--- config.mk ---
export PLATFORM = ihp-sg13g2
export DESIGN_NAME = control_pila_flat
export DESIGN_NICKNAME = d
export VERILOG_FILES = /design/src/rtl/control_pila_pkg.sv /design/src/rtl/control_pila_if.sv /design/src/rtl/mem_pila.sv /design/src/rtl/control_pila.sv /design/src/flat_wrapper.sv
export SDC_FILE = /design/constraint.sdc
export NUM_CORES = 2
export LEC_CHECK = 0
export BUFFER_PORTS_ARGS = -buffer_cell sg13g2_buf_2
export CAP_MARGIN = 20
export CELL_PAD_IN_SITES_DETAIL_PLACEMENT = 0
export CELL_PAD_IN_SITES_GLOBAL_PLACEMENT = 1
export CORE_MARGIN = 22
export CORE_UTILIZATION = 55
export DETAILED_ROUTE_END_ITERATION = 12
export PLACE_DENSITY = 0.79
export SYNTH_ARGS = -nofsm -noshare
export SYNTH_HDL_FRONTEND = slang
export SYNTH_SLANG_ARGS = --single-unit
--- constraint.sdc ---
create_clock -name clk -period 4.68 [get_ports clk]
set_input_delay 0.702 -clock clk [delete_from_list [all_inputs] [get_ports clk]]
set_output_delay 0.702 -clock clk [all_outputs]
set_load 0.05 [all_outputs]
--- src/rtl/control_pila_pkg.sv ---
// Shared constants and FSM state encoding for the arbitrated stack controller.
package control_pila_pkg;

   localparam int DATA_DEF = 8;
   localparam int PROF_DEF = 9;

   typedef enum logic [1:0] {
      REPOSO  = 2'd0,
      ESCRIBE = 2'd1,
      LEE     = 2'd2,
      FALLO   = 2'd3
   } estado_t;

endpackage

--- src/rtl/control_pila_if.sv ---
// Requester-side bus of the stack controller: two req/ack requesters plus status.
interface control_pila_if #(
   parameter int DATA = control_pila_pkg::DATA_DEF,
   parameter int PROF = control_pila_pkg::PROF_DEF
);
   logic            cpu_req;
   logic            cpu_push;
   logic [DATA-1:0] cpu_dato;
   logic            int_req;
   logic            int_push;
   logic [DATA-1:0] int_dato;
   logic            borra_error;
   logic            cpu_ack;
   logic            int_ack;
   logic [DATA-1:0] dato_salida;
   logic            llena;
   logic            vacia;
   logic [PROF:0]   nivel;
   logic            error;

   modport master (
      output cpu_req, cpu_push, cpu_dato, int_req, int_push, int_dato, borra_error,
      input  cpu_ack, int_ack, dato_salida, llena, vacia, nivel, error
   );

   modport slave (
      input  cpu_req, cpu_push, cpu_dato, int_req, int_push, int_dato, borra_error,
      output cpu_ack, int_ack, dato_salida, llena, vacia, nivel, error
   );
endinterface

--- src/rtl/mem_pila.sv ---
// Stack storage: 2^PROF x DATA, synchronous write, registered read (1 cycle).
module mem_pila #(
   parameter int DATA = 8,
   parameter int PROF = 9
) (
   input  logic            clk,
   input  logic            we,
   input  logic [PROF-1:0] waddr,
   input  logic [DATA-1:0] wdat,
   input  logic            re,
   input  logic [PROF-1:0] raddr,
   output logic [DATA-1:0] rdat
);

   logic [DATA-1:0] mem [2**PROF];

   always_ff @(posedge clk) begin
      if (we) mem[waddr] <= wdat;
      if (re) rdat <= mem[raddr];
   end

endmodule

--- src/rtl/control_pila.sv ---
// Two-requester stack controller, interrupt has fixed priority; 2 cycles req->ack.
// Requests are held until ack; over/underflow parks the FSM in FALLO until borra_error.
module control_pila
   import control_pila_pkg::*;
#(
   parameter int DATA = DATA_DEF,
   parameter int PROF = PROF_DEF
) (
   input logic           clk,
   input logic           reset,
   control_pila_if.slave bus
);

   localparam logic [PROF:0]   LLENO = {1'b1, {PROF{1'b0}}};
   localparam logic [PROF:0]   UNO   = {{PROF{1'b0}}, 1'b1};
   localparam logic [PROF-1:0] UNO_A = {{(PROF-1){1'b0}}, 1'b1};

   estado_t         estado;
   logic [PROF:0]   nivel;
   logic            win_int;
   logic [DATA-1:0] dato_lat;
   logic            cpu_ack;
   logic            int_ack;
   logic            error;
   logic [DATA-1:0] dato_salida;

   logic            llena;
   logic            vacia;
   logic            sel_int;
   logic            sel_cpu;
   logic            grant;
   logic            g_push;
   logic [DATA-1:0] g_dato;
   logic            rd_en;
   logic [PROF-1:0] rd_addr;
   logic            wr_en;
   logic [PROF-1:0] wr_addr;
   logic [DATA-1:0] rd_dat;

   assign llena = (nivel == LLENO);
   assign vacia = (nivel == '0);

   // A requester still sees its own ack while req is high; mask it so the
   // finished operation is not granted a second time.
   always_comb begin
      sel_int = bus.int_req && !int_ack;
      sel_cpu = bus.cpu_req && !cpu_ack && !sel_int;
      grant   = (estado == REPOSO) && (sel_int || sel_cpu);
      g_push  = sel_int ? bus.int_push : bus.cpu_push;
      g_dato  = sel_int ? bus.int_dato : bus.cpu_dato;
      rd_en   = grant && !g_push && !vacia;
      rd_addr = nivel[PROF-1:0] - UNO_A;
      wr_en   = (estado == ESCRIBE);
      wr_addr = nivel[PROF-1:0];
   end

   always_ff @(posedge clk or negedge reset) begin
      if (!reset) begin
         estado      <= REPOSO;
         nivel       <= '0;
         win_int     <= 1'b0;
         dato_lat    <= '0;
         cpu_ack     <= 1'b0;
         int_ack     <= 1'b0;
         error       <= 1'b0;
         dato_salida <= '0;
      end else begin
         cpu_ack <= 1'b0;
         int_ack <= 1'b0;
         case (estado)
            REPOSO: begin
               if (grant) begin
                  win_int  <= sel_int;
                  dato_lat <= g_dato;
                  if (g_push ? llena : vacia) begin
                     error  <= 1'b1;
                     estado <= FALLO;
                  end else if (g_push) begin
                     estado <= ESCRIBE;
                  end else begin
                     nivel  <= nivel - UNO;
                     estado <= LEE;
                  end
               end
            end
            ESCRIBE: begin
               nivel   <= nivel + UNO;
               int_ack <= win_int;
               cpu_ack <= !win_int;
               estado  <= REPOSO;
            end
            LEE: begin
               dato_salida <= rd_dat;
               int_ack     <= win_int;
               cpu_ack     <= !win_int;
               estado      <= REPOSO;
            end
            FALLO: begin
               if (bus.borra_error) begin
                  error  <= 1'b0;
                  estado <= REPOSO;
               end
            end
            default: estado <= REPOSO;
         endcase
      end
   end

   mem_pila #(.DATA(DATA), .PROF(PROF)) u_mem (
      .clk   (clk),
      .we    (wr_en),
      .waddr (wr_addr),
      .wdat  (dato_lat),
      .re    (rd_en),
      .raddr (rd_addr),
      .rdat  (rd_dat)
   );

   assign bus.cpu_ack     = cpu_ack;
   assign bus.int_ack     = int_ack;
   assign bus.dato_salida = dato_salida;
   assign bus.llena       = llena;
   assign bus.vacia       = vacia;
   assign bus.nivel       = nivel;
   assign bus.error       = error;

endmodule

--- src/flat_wrapper.sv ---
// flat-port wrapper written by rule: the top's interface ports become plain ports
module control_pila_flat import control_pila_pkg::*;
#(
   parameter int DATA = DATA_DEF,
   parameter int PROF = PROF_DEF
)
  (clk, reset, bus_cpu_req, bus_cpu_push, bus_cpu_dato, bus_int_req, bus_int_push, bus_int_dato, bus_borra_error, bus_cpu_ack, bus_int_ack, bus_dato_salida, bus_llena, bus_vacia, bus_nivel, bus_error);
  control_pila_if #(.DATA(DATA), .PROF(PROF)) bus_i ();
  input logic clk;
  input logic reset;
  input wire logic [$bits(bus_i.cpu_req)-1:0] bus_cpu_req;
  input wire logic [$bits(bus_i.cpu_push)-1:0] bus_cpu_push;
  input wire logic [$bits(bus_i.cpu_dato)-1:0] bus_cpu_dato;
  input wire logic [$bits(bus_i.int_req)-1:0] bus_int_req;
  input wire logic [$bits(bus_i.int_push)-1:0] bus_int_push;
  input wire logic [$bits(bus_i.int_dato)-1:0] bus_int_dato;
  input wire logic [$bits(bus_i.borra_error)-1:0] bus_borra_error;
  output wire logic [$bits(bus_i.cpu_ack)-1:0] bus_cpu_ack;
  output wire logic [$bits(bus_i.int_ack)-1:0] bus_int_ack;
  output wire logic [$bits(bus_i.dato_salida)-1:0] bus_dato_salida;
  output wire logic [$bits(bus_i.llena)-1:0] bus_llena;
  output wire logic [$bits(bus_i.vacia)-1:0] bus_vacia;
  output wire logic [$bits(bus_i.nivel)-1:0] bus_nivel;
  output wire logic [$bits(bus_i.error)-1:0] bus_error;
  assign bus_i.cpu_req = bus_cpu_req;
  assign bus_i.cpu_push = bus_cpu_push;
  assign bus_i.cpu_dato = bus_cpu_dato;
  assign bus_i.int_req = bus_int_req;
  assign bus_i.int_push = bus_int_push;
  assign bus_i.int_dato = bus_int_dato;
  assign bus_i.borra_error = bus_borra_error;
  assign bus_cpu_ack = bus_i.cpu_ack;
  assign bus_int_ack = bus_i.int_ack;
  assign bus_dato_salida = bus_i.dato_salida;
  assign bus_llena = bus_i.llena;
  assign bus_vacia = bus_i.vacia;
  assign bus_nivel = bus_i.nivel;
  assign bus_error = bus_i.error;
  control_pila #(.DATA(DATA), .PROF(PROF)) u_core (.clk(clk), .reset(reset), .bus(bus_i));
endmodule
==> impl_metrics.yaml <==
die:
  ioPinCount: 46
  rows: 212
  die_h_um: 848
  core_um2: 644000
  start_util: 0.552
  die_x_um: 848
  n_tap_cell: 0
  dieArea_um2: 719000
clock_network:
  cts-root-buf: "buf_16"
  clkLatencyLatePin_ns: 0.58
  cts_setup_buffers: 0
  htree_num_levels: 7
  clock_sinks: 4136
  clockBufferDepth: 5
  clk_pin_slew_worst_paths_ns: 0.03
  post_cts_resized: 0
  tritoncts: "done"
  ctsHoldBuffers: 0
  cts_made_buffers: 714
synthesis:
  synth.area.mux_share: 0.312
  yosys.area.top_type: "dfrbpq_1"
  synth_comb_area_leader: "multiplexers"
  netlist_area_um2: 355000
  synth_ff_type: "dfrbpq_1"
  yosysTopAreaCellShare: 0.570
  synthTopCellsByArea: "dfrbpq_1 (57%), mux2_1 (23%), mux4_1 (8.3%)"
  yosysMostFrequentCell: "mux2_1"
  synth_xor_area_frac: 0.000858
  synthCells: 13400
  synth-compound-area-share: 0.0346
  synthSimpleGateAreaFrac: 0.0291
  avgSynthCellArea_um2: 26.5
  ys_seq_area_frac: 0.570
  synth_common_cells: "mux2_1 (4480), dfrbpq_1 (4136), mux4_1 (773), nand2_1 (602), buf_1 (564)"
  synth_cell_type_count: 39
  ys_ff_latch: 4136
  ys_warn_count: 1
detailed_routing:
  route.detailed.drc: 0
  drt_iter0_drc: 7726
  drtPass1Iterations: 5
  wl_metal2_um: 404000
  metal3_length_um: 393000
  vias: 120000
  postRouteAntennaNets: 0
  routed_wl_um: 834000
  metal4_length_um: 34800
  routed_via_density: 6.56
  highest_layer: "Metal5"
  wl_per_cell_um: 45.7
global_routing:
  grt.total_usage: 0.145
  grt_pass1_vias: 126000
  antenna_found_initial: 15
  grt_max_degree: 17
  grt_pass1_wl_um: 1160000
  grt_overflow: 0
min_path:
  hold_class: "reg -> reg"
  holdPathStages: 2
sta:
  clock-skew-final_ns: 0.0276
  setup-violations-final: 0
  rsz0062_at_grt: "false"
  timing.fmax_ghz: 0.246
  tns_ns: 0
  slew_headroom: 0.356
  hold_violations: 0
  post-route-min-period_ns: 4.07
  tightestPinTransition_ns: 1.61
  drv_fanout: 8
  slew_violations: 0
  finalCritPeriodShare: 0.870
critical_path:
  required_ns: 5.10
  cp-end-kind: "flip-flop"
  reg2regPathDepth: 13
  criticalPathCategory: "reg -> reg"
  cp-start-kind: "flip-flop"
  cp_data_arrival_time_ns: 4.50
  path_max_fanout: 8
power_and_ir_drop:
  finalPower_mw: 117
  cellPowerDensity_nw_per_um2: 285
  power.leakage_nw: 17500
  ir_drop_mv: 10.7
placement:
  io_buffers: 45
  gp_congestion: 0.508
  dp.cells: 17500
  hpwl_um: 625000
final_layout:
  drive_gt1_frac: 0.0516
  area_growth_pct: 15.8
  nNetsFinal: 18200
  fin_cells: 18200
flow_run:
  cap_viol_max_count: 0
outcome:
  status: "finished with violations"
  violations: "max-fanout violations"
-- cells in the final DEF (no fill, tap or decap), types with 3 or more instances in the layout --
| cell | count |
|---|---|
| mux2_1 | 4480 |
| dfrbpq_1 | 4136 |
| tiehi | 4104 |
| buf_1 | 1436 |
| mux4_1 | 773 |
| buf_16 | 719 |
| nand2_1 | 602 |
| a221oi_1 | 355 |
| a22oi_1 | 263 |
| o21ai_1 | 206 |
| nor2_1 | 206 |
| buf_2 | 180 |
| a21oi_1 | 137 |
| nand2b_1 | 101 |
| a21o_1 | 91 |
| nand3_1 | 88 |
| and2_1 | 68 |
| nand4_1 | 51 |
| nor3_1 | 38 |
| nor2b_1 | 36 |
| antennanp | 24 |
| buf_4 | 22 |
| and3_1 | 17 |
| or2_1 | 16 |
| xnor2_1 | 16 |
| inv_1 | 15 |
| nor4_1 | 13 |
| nand3b_1 | 9 |
| buf_8 | 7 |
| xor2_1 | 5 |
| and4_1 | 5 |
| nor2_2 | 4 |
| or4_1 | 3 |
| or3_1 | 3 |
| nor3_2 | 3 |
-- metal layers --
| layer | vias to the layer above | GRT usage |
|---|---|---|
| Metal4 | 138 | 0.00811 |
| Metal1 | 58700 | - |
| Metal2 | 57700 | 0.330 |
| Metal5 | - | 0.00120 |
| Metal3 | 3130 | 0.249 |
-- worst paths after layout --
check | slack [ns] | startpoint | to
worst max register to register | 0.61 | u_core.bus.nivel[0]$_DFFE_PN0P_ | u_core.u_mem.rdat[7]$_DFFE_PP_
max in group asynchronous | 3.65 | reset | u_core.bus.nivel[3]$_DFFE_PN0P_
worst max-delay path | 0.61 | u_core.bus.nivel[0]$_DFFE_PN0P_ | u_core.u_mem.rdat[7]$_DFFE_PP_
min in group asynchronous | 0.46 | reset | u_core.dato_lat[2]$_DFFE_PN0P_
worst min register to register | 0.31 | u_core.u_mem.mem[208][0]$_DFFE_PP_ | u_core.u_mem.mem[208][0]$_DFFE_PP_
worst min-delay path | 0.31 | u_core.u_mem.mem[208][0]$_DFFE_PP_ | u_core.u_mem.mem[208][0]$_DFFE_PP_
-- logic make-up after synthesis --
family / after synthesis
buffers and inverters: 1672
other: 1
AOI/OAI and AO/OA: 1053
and+or+nand+nor: 1266
muxes: 5253
DFF: 4136
xor gates and xnor gates: 21
-- per-stage QoR --
step / hold WS [ns] / instance area, µm² / worst slack, ns / utilization
after global placement: 0.293 / 379000 / 0.728 / 0.588
final: 0.310 / 411000 / 0.608 / 0.639
after CTS: 0.0823 / 411000 / 0.712 / 0.639
after floorplan: 0.246 / 385000 / 2.73 / -
after global routing: 0.0752 / 411000 / 0.472 / 0.639
after detailed placement: 0.298 / 379000 / 0.718 / 0.588
-- state kept, by name, summed over array words and instances (netlist names) --
name,cells
u_core.bus.int_ack,1
u_core.bus.cpu_ack,1
u_core.win_int,1
u_core.bus.error,1
u_core.dato_lat,8
u_core.u_mem.rdat,8
u_core.bus.nivel,10
u_core.estado,2
u_core.bus.dato_salida,8
u_core.u_mem.mem,4096
-- worst max-delay path, cell delays in order, from the launching register on --
cell and delay, ns:
dfrbpq_1 0.28, buf_1 0.42, buf_1 0.21, buf_1 0.38, buf_1 0.40, buf_1 0.34
mux4_1 0.25, nand2b_1 0.09, o21ai_1 0.25, a221oi_1 0.21, a21o_1 0.15, and3_1 0.24
nand4_1 0.57, nand4_1 0.11
-- cell type report --
type,instances,area (µm²)
Multi-Input combinational cell,7593,134000
Inverter,16,88.9
Timing Repair Buffer,1645,12500
Fill cell,28500,232000
Sequential cell,4136,203000
Antenna cell,24,131
Tie cell,4104,29800
Clock buffer,719,32600
-- report_power, final --
part           switching [mW]  internal [mW]
combinational            18.4           12.8
clock                    11.2           22.4
sequential               1.10           51.5
Note: power is estimated with default switching activity, not from simulation.
